File: src/rtl/gate_sensor_sequencer.sv
// ============================================================================
// Module   : gate_sensor_sequencer
// Purpose  : Debounces entry/exit gate sensors and sequences car passages into
//            single-cycle car_in / car_out / denied / abort event pulses.
// Revision : 1.0 - initial release
// ============================================================================
`default_nettype none

module gate_sensor_sequencer #(
    parameter int DEB_CYCLES = 4,
    parameter int TIMEOUT    = 64
) (
    input  logic clk_2,
    input  logic reset,
    input  logic sensor_a,
    input  logic sensor_b,
    input  logic sensor_exit,
    input  logic lot_full,
    output logic car_in,
    output logic car_out,
    output logic denied,
    output logic abort,
    output logic entry_busy,
    output logic exit_busy
);

    localparam int DW = $clog2(DEB_CYCLES + 1);
    localparam int TW = $clog2(TIMEOUT + 1);
    localparam logic [DW-1:0] DEB_LAST = DW'(DEB_CYCLES - 1);
    localparam logic [TW-1:0] TO_LAST  = TW'(TIMEOUT - 1);

    localparam logic [2:0] E_IDLE = 3'd0;
    localparam logic [2:0] E_A    = 3'd1;
    localparam logic [2:0] E_AB   = 3'd2;
    localparam logic [2:0] E_B    = 3'd3;
    localparam logic [2:0] E_WAIT = 3'd4;

    localparam logic [1:0] X_IDLE = 2'd0;
    localparam logic [1:0] X_HOLD = 2'd1;
    localparam logic [1:0] X_WAIT = 2'd2;

    logic [2:0] raw;
    logic [2:0] deb;

    assign raw = {sensor_exit, sensor_b, sensor_a};

    // The debounced value flips on the edge that completes DEB_CYCLES disagreeing samples.
    genvar gi;
    generate
        for (gi = 0; gi < 3; gi++) begin : g_deb
            logic          q;
            logic [DW-1:0] cnt;
            always_ff @(posedge clk_2 or posedge reset) begin
                if (reset) begin
                    q   <= 1'b0;
                    cnt <= '0;
                end else if (raw[gi] != q) begin
                    if (cnt == DEB_LAST) begin
                        q   <= raw[gi];
                        cnt <= '0;
                    end else begin
                        cnt <= cnt + 1'b1;
                    end
                end else begin
                    cnt <= '0;
                end
            end
            assign deb[gi] = q;
        end
    endgenerate

    logic a, b, x;
    assign a = deb[0];
    assign b = deb[1];
    assign x = deb[2];

    logic [2:0]    e_state, e_next;
    logic [TW-1:0] e_tcnt;
    logic          e_active, e_to, car_in_n, denied_n;

    assign e_active = (e_state == E_A) || (e_state == E_AB) || (e_state == E_B);

    always_comb begin
        e_next   = e_state;
        e_to     = 1'b0;
        car_in_n = 1'b0;
        denied_n = 1'b0;
        case (e_state)
            E_IDLE: begin
                if (a && !b) begin
                    e_next   = lot_full ? E_WAIT : E_A;
                    denied_n = lot_full;
                end else if (b) begin
                    e_next = E_WAIT;
                end
            end
            E_A: begin
                if (a && b)        e_next = E_AB;
                else if (!a && !b) e_next = E_IDLE;
            end
            E_AB: begin
                if (!a && b)      e_next = E_B;
                else if (a && !b) e_next = E_A;
            end
            E_B: begin
                if (!a && !b) begin
                    e_next   = E_IDLE;
                    car_in_n = 1'b1;
                end else if (a && b) begin
                    e_next = E_AB;
                end
            end
            E_WAIT: begin
                if (!a && !b) e_next = E_IDLE;
            end
            default: e_next = E_IDLE;
        endcase
        // A real transition always takes precedence over a timeout on the same edge.
        if (e_active && (e_next == e_state) && (e_tcnt == TO_LAST)) begin
            e_next = E_WAIT;
            e_to   = 1'b1;
        end
    end

    logic [1:0]    x_state, x_next;
    logic [TW-1:0] x_tcnt;
    logic          x_active, x_to, car_out_n;

    assign x_active = (x_state == X_HOLD);

    always_comb begin
        x_next    = x_state;
        x_to      = 1'b0;
        car_out_n = 1'b0;
        case (x_state)
            X_IDLE: if (x) x_next = X_HOLD;
            X_HOLD: begin
                if (!x) begin
                    x_next    = X_IDLE;
                    car_out_n = 1'b1;
                end else if (x_tcnt == TO_LAST) begin
                    x_next = X_WAIT;
                    x_to   = 1'b1;
                end
            end
            X_WAIT: if (!x) x_next = X_IDLE;
            default: x_next = X_IDLE;
        endcase
    end

    always_ff @(posedge clk_2 or posedge reset) begin
        if (reset) begin
            e_state <= E_IDLE;
            e_tcnt  <= '0;
            x_state <= X_IDLE;
            x_tcnt  <= '0;
            car_in  <= 1'b0;
            car_out <= 1'b0;
            denied  <= 1'b0;
            abort   <= 1'b0;
        end else begin
            e_state <= e_next;
            x_state <= x_next;
            e_tcnt  <= ((e_next != e_state) || !e_active) ? '0 : e_tcnt + 1'b1;
            x_tcnt  <= ((x_next != x_state) || !x_active) ? '0 : x_tcnt + 1'b1;
            car_in  <= car_in_n;
            car_out <= car_out_n;
            denied  <= denied_n;
            abort   <= e_to | x_to;
        end
    end

    assign entry_busy = (e_state != E_IDLE);
    assign exit_busy  = (x_state != X_IDLE);

endmodule

`default_nettype wire

File: config.mk
export PLATFORM = asap7
export DESIGN_NAME = gate_sensor_sequencer
export DESIGN_NICKNAME = d
export VERILOG_FILES = /design/src/rtl/gate_sensor_sequencer.sv
export SDC_FILE = /design/constraint.sdc
export NUM_CORES = 1
export LEC_CHECK = 0
export ABC_AREA = 1
export BUFFER_PORTS_ARGS = -buffer_cell BUFx2_ASAP7_75t_R
export CAP_MARGIN = 20
export CORE_MARGIN = 2
export CORE_UTILIZATION = 60
export CORNER = TC
export CTS_CLUSTER_SIZE = 25
export DETAILED_ROUTE_END_ITERATION = 8
export PLACE_DENSITY = 0.91
export SYNTH_ARGS = -nofsm -noshare
export SYNTH_HDL_FRONTEND = slang
export SYNTH_SLANG_ARGS = --single-unit
File: constraint.sdc
# times in ps, capacitances in fF
create_clock -name clk_2 -period 605 [get_ports clk_2]
set_clock_uncertainty 5 [all_clocks]
set_input_delay 90.75 -clock clk_2 [delete_from_list [all_inputs] [get_ports clk_2]]
set_output_delay 90.75 -clock clk_2 [all_outputs]
set_load 5 [all_outputs]
==> metrics, run 1 <==
Most used DFF post-synth DFFASRHQNx1; Reg-to-Reg End e_tcnt[1]$_DFF_PP0_; register share of total power 0.383; Boundary Pins 12; WP data required 509 ps; Max clock buf depth 2; Psw 0.09669 mW; vias 1600; Fin. Hold Viols 0; pin slew with the least headroom to its limit 104.8 ps; TritonRoute pass-1 iters 3; Sw Ratio 0.4377; post-layout min period 349.5 ps; Yosys cell types 29; Area Overhead vs Synth 14.43%; Die W 10.83 um; Area after DPL 31.20 um^2; share of cells above drive strength 1 0.2125; cts hold-fix bufs 0; CP Max Fanout 8; reg2reg setup slack 300 ps; first-pass GRT wire length 636 um; Cell Int Power 0.1242 mW; period utilization 0.5777; Die ar. 117.2 um^2; # resized after CTS 0; nets@finish 245; max_slew headroom 0.6725; r2r worst-path depth 6; Post-Syn Area per Cell 0.1480 um^2; clock share of power 0.198; DR WL M3 175 um; Power Density 6900 nW/um^2; CP startpoint e_state[0]$_DFF_PP0_; post-synthesis cell area 27.98 um^2; fin. max-slew vios 0; Final Instance Area 32.02 um^2; H-Tree Level Count 2; routed wire length 365 um; startpoint types flop; WP data arrival 254 ps; Worst Slack Setup Final 255.5 ps; routed wl M4 34 um; Die Ht 10.83 um; Initial Utilization 0.6397; FILL cells 233; Yosys warnings 1; Starting DRT DRC Count 46; CORE AREA 43.74 um^2; Tot GR Track Use 0.04207; Setup Total Neg Slack 0 ps; Peak VDD IR 1358 uV; # clock sinks 35; Logic pwr share 0.418; CP endpoint kind output pin; Routed M2 length 142 um; MaxCap Viol Count 0; FMAX 2.861 GHz; Leakage 20.16 nW; Clk Latency, worst-skew pair 53 ps; root buffer cell BUFx2; HP Class in2reg; most common cell after layout, fill and taps aside INVx1; via/cell ratio 5.556; CTS buffer count 5; commonest non-fill, non-tap cells in the layout INVx1, DFFASRHQNx1, TIEHIx1, AND3x1, NOR2x1; Clock Pin Slew Worst Setup and Hold Paths 32 ps; unrepaired setup endpoints after global routing false; reg-to-reg critical path startpoint a$_DFFE_PP0P_; hpwl dp 286.5 um; Core Rows 24; Congestion Overflow GR 0; post-synthesis async set-or-reset flop share 1.000; Setup Buffers After CTS 0; Seq cells post-synth 35; Final Util 0.7320; Final GP Congestion 0.5244; CTS tree built; CP Capture Point entry_busy; Hold Worst Slack 47.23 ps; largest net degree at the start of global routing 36; minimum setup slack after placement 301.8 ps; Crit Path Category reg2out; Antenna Cells 0; routed len/inst 1.267 um; ANT nets after route 0; sequential fraction of the synthesis area 0.4742; vias in the first global route 1487; # DRC 0; setup violators final 0; Cells after Synth 189; status finished, final reports clean; I/O Buffers 11
[cell usage after synthesis (3+ instances only)]
cell / number / share of area
AND2x2: 8 / 0.025
NOR3x1: 7 / 0.040
DFFASRHQNx1: 35 / 0.47
AOI21x1: 6 / 0.025
AOI211x1: 3 / 0.019
OA21x2: 3 / 0.011
AO21x1: 6 / 0.019
NAND2x1: 16 / 0.050
AND3x1: 19 / 0.059
INVx1: 36 / 0.056
XOR2x2: 8 / 0.046
NOR2x1: 17 / 0.053
OAI21x1: 5 / 0.021
[routing by layer]
metal  up-vias  track usage  part of all wire
M7           -            0                 0
M6           0            0                 0
M5           0      0.01737             0.036
M4          15      0.01618             0.093
M3          76      0.07616              0.48
M2         857      0.09704              0.39
M1         652            -                 -
[stage by stage]
step,instances,power (mW)
after CTS,288,0.2219
after global routing,288,0.2299
after global placement,280,0.1779
after floorplan,223,0.1757
final,288,0.2209
after detailed placement,280,0.1790
[state kept, by name (all words and copies together), names as in the netlist]
register / flops
g_deb.cnt: 9
e_tcnt: 7
x_tcnt: 7
e_state: 3
x_state: 2
a: 1
abort: 1
b: 1
car_in: 1
car_out: 1
denied: 1
g_deb.q: 1
[cell families after synthesis]
| kind of cell | synth area share |
|---|---|
| flip-flops | 0.4742 |
| AO/OA/AOI/OAI | 0.1084 |
| XOR/XNOR | 0.05732 |
| buffers and inverters | 0.08286 |
| AND/OR/NAND/NOR | 0.2757 |
| other | 0.001563 |
[worst max-delay path, cell delays in order, from the launching register on]
cell,delay (ps)
DFFASRHQNx1,101
NAND2x2,35
NOR2x1,25
INVx1,12
BUFx2,28
[power groups by stage]
stage	clock, mW	sequential [mW]	combinational, mW
after global placement	0	0.0860	0.0919
after global routing	0.0466	0.0859	0.0974
after floorplan	0	0.0782	0.0975
after CTS	0.0444	0.0847	0.0929
final	0.0438	0.0847	0.0924
after detailed placement	0	0.0865	0.0925
[how the worst min path moves through the flow]
stage,to,startpoint,cells past startpoint
3_3_place_gp,x_tcnt[6]$_DFF_PP0_,x_tcnt[6]$_DFF_PP0_,2
3_5_place_dp,x_tcnt[6]$_DFF_PP0_,x_tcnt[6]$_DFF_PP0_,2
5_1_grt,denied$_DFF_PP0_,lot_full,2
2_1_floorplan,x_state[0]$_DFF_PP0_,g_deb[2].q$_DFFE_PP0P_,1
4_1_cts,denied$_DFF_PP0_,lot_full,2
6_report,denied$_DFF_PP0_,lot_full,2
[layout make-up]
| class | instances | area (um^2) | share of cell area |
|---|---|---|---|
| clock inverter | 1 | 0.07290 | 0.002277 |
| clock buffer | 7 | 0.7436 | 0.02322 |
| inverter | 39 | 1.764 | 0.05510 |
| sequential | 35 | 13.27 | 0.4144 |
| tie | 35 | 1.531 | 0.04781 |
| multi-input combinational | 111 | 12.35 | 0.3857 |
| tap | 48 | 1.400 | 0.04372 |
| timing repair buffer | 12 | 0.8894 | 0.02778 |
Note: power is estimated with default switching activity, not from simulation.
==> run 2: changes to the inputs <==
- ABC_AREA: 1 -> 0
- clock period: 605 -> 339 ps (I/O delays scaled with it)
==> run 2 against run 1 <==
  * Core utilization up 0.42 points
  * Die area down 7.4%
  * Critical path depth up 1
  * Routed wire length down 2.2%
  * Combinational power up 49%
==> metrics, run 2 <==
Final Util 0.7362 (+0.004158); clock share of power 0.198 (about the same); Boundary Pins 12 (unchanged); largest registers g_deb.cnt x9, e_tcnt x7, x_tcnt x7; nets@finish 211 (-14%); final std cells w/o fill 252 (-13%); Core Rows 23 (-4.2%); Logic pwr share 0.385 (-0.033); Initial Utilization 0.6306 (-0.009056); Peak VDD IR 4635 uV (+240%); CP endpoint kind flop; cts hold-fix bufs 0 (unchanged); Max clock buf depth 2 (unchanged); vias in the first global route 1388 (-6.7%); # DRC 0 (unchanged); largest net degree at the start of global routing 36 (unchanged); CTS tree built; Clk Latency, worst-skew pair 51 ps (-2 ps); most flop-heavy register g_deb.cnt; WHS Endpoint denied$_DFF_PP0_; Setup Total Neg Slack 0 ps (unchanged); fin. max-slew vios 0 (unchanged); FMAX 3.564 GHz; Congestion Overflow GR 0 (unchanged); Yosys cell types 30 (+3.4%); Seq cells post-synth 35 (unchanged); post-placement cell count 244 (-13%); routed wl M4 31 um (-8.8%); post-layout min period 280.6 ps; Tot GR Track Use 0.04160 (-0.0004728); Die Ht 10.42 um (-3.8%); Clock Pin Slew Worst Setup and Hold Paths 31 ps (about the same); commonest non-fill, non-tap cells in the layout DFFASRHQNx1, TIEHIx1, INVx1, BUFx2, OR3x1; WP data required 367 ps (-142 ps); Top Layer Used M5; sequential fraction of the synthesis area 0.5362 (+0.06204); Psw 0.1364 mW (+41%); Crit Path Category reg2reg; reg-to-reg critical path startpoint b$_DFFE_PP0P_; Power Density 12420 nW/um^2 (+80%); vias 1507 (-5.8%); TritonRoute pass-1 iters 2 (-1); Cell Int Power 0.2224 mW (+79%); I/O Buffers 11 (unchanged); unrepaired setup endpoints after global routing false; # resized after CTS 0 (unchanged); pin slew with the least headroom to its limit 104.6 ps (-0.1893 ps); register share of total power 0.417 (+0.034); Leakage 18.20 nW (-9.7%); reg2reg setup slack 58 ps (-241 ps); post-synthesis cell area 24.74 um^2 (-12%); CORE AREA 39.23 um^2 (-10%); Fin. Hold Viols 0 (unchanged); first-pass GRT wire length 599 um (-5.8%); H-Tree Level Count 2 (unchanged); Area Overhead vs Synth 16.74%; share of the synthesized area in the top cell type 0.5362 (+0.06204); startpoint types flop; max reg flops 9 (unchanged); Hold Crit Start lot_full; CTS buffer count 5 (unchanged); via/cell ratio 5.980 (+7.6%); Die W 10.42 um (-3.8%); Setup Buffers After CTS 0 (unchanged); Routed M2 length 123 um (-13%); Final GP Congestion 0.5208 (-0.69%); Reg-to-Reg End e_state[2]$_DFF_PP0_; routed len/inst 1.417 um (+12%); period utilization 0.8276; post-synthesis async set-or-reset flop share 1.000 (unchanged); Yosys warnings 1 (unchanged); Synth area leaders DFFASRHQNx1, OR3x1, AND3x1, XOR2x2, INVx1; worst hold stages 2 (unchanged); FILL cells 177 (-24%); HP Class in2reg; Die ar. 108.6 um^2 (-7.4%); leading area contributor after synthesis DFFASRHQNx1; DR WL M3 194 um (+11%); count leader, synth DFFASRHQNx1; ANT nets after route 0 (unchanged); Post-Syn Area per Cell 0.1628 um^2 (+10%); # clock sinks 35 (unchanged); Antenna Cells 0 (unchanged); Post-synth top cells DFFASRHQNx1, INVx1, OR3x1; Most used DFF post-synth DFFASRHQNx1; routed wire length 357 um (-2.2%); share of cells above drive strength 1 0.3010 (+0.08847); WP data arrival 309 ps (+55 ps); r2r worst-path depth 5 (-1); Sw Ratio 0.3800 (-0.05764); max_slew headroom 0.6730 (about the same); root buffer cell BUFx2; Cells after Synth 152 (-20%); MaxCap Viol Count 0 (unchanged); status finished, final reports clean; Starting DRT DRC Count 13 (-72%); setup violators final 0 (unchanged); CP Max Fanout 7 (-1); hpwl dp 269.8 um (-5.8%)
[run 2: cell count changes after synthesis, sizes merged, moves of 2 or more]
cell,delta
OR3,+12
NAND2,-9
NAND3,-2
AOI21,-2
NOR2,-15
AND2,-3
OR2,+6
NOR3,-5
AND4,+4
AOI211,-3
OA211,+4
INV,-18
AND3,-5
AO21,-5
[run 2: area by class of cell]
type / instances / area [um^2] / share of cell area
inverter: 21 / 0.9185 / 0.03180
tie: 35 / 1.531 / 0.05300
sequential: 35 / 13.27 / 0.4594
multi-input combinational: 92 / 9.958 / 0.3448
clock buffer: 8 / 0.7144 / 0.02473
timing repair buffer: 15 / 1.152 / 0.03988
tap: 46 / 1.341 / 0.04644
[run 2: cells by family (layout without fill, tap and decap cells)]
group / Yosys count / count (layout) / synth area share
other: 1 / 35 / 0.001768
AO/OA/AOI/OAI: 21 / 21 / 0.09841
AND/OR/NAND/NOR: 60 / 60 / 0.2316
buffers and inverters: 24 / 44 / 0.05952
flip-flops: 35 / 35 / 0.5362
XOR/XNOR: 11 / 11 / 0.07248
[run 2: power groups by stage]
stage	logic (mW)	clock network (mW)	registers [mW]
4_1_cts	0.138	0.0720	0.150
3_5_place_dp	0.137	0	0.153
6_report	0.138	0.0711	0.150
5_1_grt	0.144	0.0762	0.152
2_1_floorplan	0.134	0	0.145
3_3_place_gp	0.135	0	0.151
[run 2: per-stage QoR]
stage                     worst slack (ps)  hold WS, ps  instance area, um^2  total power, mW
final                                58.43        12.48                28.88           0.3588
after global routing                 50.54        7.483                28.88           0.3723
after CTS                            59.91        11.71                28.88           0.3600
after detailed placement             64.30        59.31                28.17           0.2903
after global placement               67.70        58.30                28.17           0.2861
after floorplan                      71.93        50.51                26.23           0.2792
[run 2: worst max-delay path by stage]
stage | start | to | cells after the start
floorplan | a$_DFFE_PP0P_ | abort$_DFF_PP0_ | 6
global placement | b$_DFFE_PP0P_ | abort$_DFF_PP0_ | 5
detailed placement | b$_DFFE_PP0P_ | abort$_DFF_PP0_ | 5
CTS | b$_DFFE_PP0P_ | e_state[2]$_DFF_PP0_ | 5
global route | b$_DFFE_PP0P_ | e_state[2]$_DFF_PP0_ | 5
finish | b$_DFFE_PP0P_ | e_state[2]$_DFF_PP0_ | 5
[run 2: critical path, cell delays in order (launching register included)]
cell and delay (ps):
DFFASRHQNx1 89, XOR2x1 40, OA22x2 34, OR3x1 32, OR3x2 45, NAND2x2 16
[run 2: per-layer routing]
metal / GRT usage / vias up
M4: 0.01981 / 12
M6: 0 / 0
M5: 0.009811 / 0
M3: 0.08744 / 79
M1: - / 574
M7: 0 / -
M2: 0.08487 / 842
==> run 3: changes to the inputs <==
- CORE_UTILIZATION: 60 -> 54
- PLACE_DENSITY: 0.91 -> 0.87
- clock period: 339 -> 250 ps (I/O delays scaled with it)
==> run 3 against run 2 <==
  * The run now ends with negative setup slack unresolved
  * Total power grew 47%
  * Clock-buffer cell count is the same
  * Combinational power grew 68%
  * Die area grew 6.8%
  * Final cell count grew 10%
  * Clock power grew 45%
==> metrics, run 3 (same netlist as run 2, synthesis figures left out) <==
HP Class in2async; root buffer cell BUFx2; slowest CP cell DFFASRHQNx1; WP data required 278 ps (-90 ps); Area after DPL 29.54 um^2 (+4.9%); Worst Slack Setup Final -13.29 ps (-71.73 ps); Peak VDD IR 4341 uV (-6.3%); Routed M2 length 141 um (+15%); Tot GR Track Use 0.04630 (+0.004702); I/O Buffers 11 (unchanged); # DRC 0 (unchanged); DR WL M3 215 um (+11%); TritonRoute pass-1 iters 3 (+1); H-Tree Level Count 2 (unchanged); vias 1617 (+7.3%); Final GP Congestion 0.5220 (+0.23%); commonest non-fill, non-tap cells in the layout DFFASRHQNx1, TIEHIx1, BUFx3, INVx1, BUFx2; # clock sinks 35 (unchanged); CORE AREA 43.39 um^2 (+11%); Fin. Hold Viols 0 (unchanged); CP endpoint kind flop; CP Max Fanout 4 (-3); unrepaired setup endpoints after global routing true; MaxCap Viol Count 0 (unchanged); Starting DRT DRC Count 13 (unchanged); max incr delay on CP 82 ps (-7 ps); Boundary Pins 12 (unchanged); via/cell ratio 5.817 (-2.7%); routed len/inst 1.432 um (+1.1%); Crit Path Category reg2reg; final std cells w/o fill 278 (+10%); Max clock buf depth 2 (unchanged); fin. max-slew vios 0 (unchanged); setup violators final 9 (+9); FILL cells 215 (+21%); ANT nets after route 0 (unchanged); vias in the first global route 1531 (+10%); startpoint types flop; max_slew headroom 0.6784 (+0.005370); max reg flops 9 (unchanged); Congestion Overflow GR 0 (unchanged); post-layout min period 263.3 ps (-17.27 ps); failing checks negative setup slack; hpwl dp 286.3 um (+6.1%); CTS tree built; period utilization 1.053 (+0.2255); Clk Latency, worst-skew pair 52 ps (about the same); largest registers g_deb.cnt x9, e_tcnt x7, x_tcnt x7; Leakage 22.61 nW (+24%); largest net degree at the start of global routing 36 (unchanged); post-placement cell count 261 (+7.0%); routed wire length 398 um (+11%); Die ar. 116.0 um^2 (+6.8%); most flop-heavy register g_deb.cnt; WP data arrival 291 ps (-18 ps); Die W 10.77 um (+3.3%); Final Util 0.7201 (-0.01606); worst-path cell chain XOR2x1 > OA22x2 > OR3x1 > OR3x2 > OAI21x1; Die Ht 10.77 um (+3.3%); CTS buffer count 5 (unchanged); Core Rows 24 (+4.3%); Clock Pin Slew Worst Setup and Hold Paths 30 ps (about the same); Initial Utilization 0.5702 (-0.06039); Setup Total Neg Slack -57.41 ps (-57.41 ps); Power Density 16860 nW/um^2 (+36%); status finished, violations left; routed wl M4 30 um (-3.2%); share of cells above drive strength 1 0.3783 (+0.07729); overall power 0.5269 mW (+47%); pin slew with the least headroom to its limit 102.9 ps (-1.719 ps); first-pass GRT wire length 680 um (+14%); Antenna Cells 0 (unchanged); Area Overhead vs Synth 26.28%; Final Instance Area 31.24 um^2 (+8.2%); FMAX 3.798 GHz (+6.6%); nets@finish 235 (+11%)
## run 3: cell types whose count changed in the layout (fill, tap and decap cells not counted), sizes merged
cell  previous run  this run
BUF             23        47
## run 3: final timing paths
path                                startpoint                         to  slack [ps]  cells after the start
max                              a$_DFFE_PP0P_            abort$_DFF_PP0_         -13                      5
min                                      reset  g_deb[0].cnt[2]$_DFF_PP0_          11                      3
max reg2reg                      a$_DFFE_PP0P_            abort$_DFF_PP0_         -13                      5
min reg2reg                x_tcnt[6]$_DFF_PP0_        x_tcnt[6]$_DFF_PP0_          58                      2
max in group asynchronous                reset        e_tcnt[6]$_DFF_PP0_         198                      3
min in group clk_2                    lot_full           denied$_DFF_PP0_          16                      3
## run 3: timing repair
item / 4_1_cts / 5_1_grt
resized for setup: 2 / 0
hold endpoints to repair: 1 / 0
setup buffers: 6 / 2
pin swaps: 8 / 4
endpoints found under the setup margin: 12 / 12
hold buffers: 1 / 0
## run 3: final cells by class
type | instances | area, um^2 | area share
timing repair buffer | 39 | 3.251 | 0.1041
clock buffer | 8 | 0.7873 | 0.02520
inverter | 21 | 0.9185 | 0.02940
tap | 48 | 1.400 | 0.04480
tie | 35 | 1.531 | 0.04900
sequential | 35 | 13.27 | 0.4246
multi-input combinational | 92 | 10.09 | 0.3229
## run 3: where the power goes
group | leakage (nW) | switching [mW] | internal, mW
sequential | 5.34 | 0.0286 | 0.163
clock | 0.887 | 0.0523 | 0.0508
combinational | 16.4 | 0.113 | 0.119
## run 3: layer usage
| layer | track usage | part of all wire | up-vias |
|---|---|---|---|
| M4 | 0.02385 | 0.075 | 11 |
| M1 | - | - | 620 |
| M2 | 0.08896 | 0.35 | 895 |
| M5 | 0.01319 | 0.025 | 0 |
| M7 | 0 | 0 | - |
| M6 | 0 | 0 | 0 |
| M3 | 0.09886 | 0.54 | 91 |
## run 3: through the flow
stage	hold slack (ps)	setup WS, ps
3_3_place_gp	58.12	-14.51
5_1_grt	8.808	-22.93
4_1_cts	12.98	-13.85
2_1_floorplan	37.16	-14.93
3_5_place_dp	59.50	-18.12
6_report	10.99	-13.29
## run 3: critical path, delay by kind of cell, from the launching register on
family	cells	cell delay, ps
XOR/XNOR	1	39
flip-flops	1	82
AO/OA/AOI/OAI	2	42
AND/OR/NAND/NOR	2	76
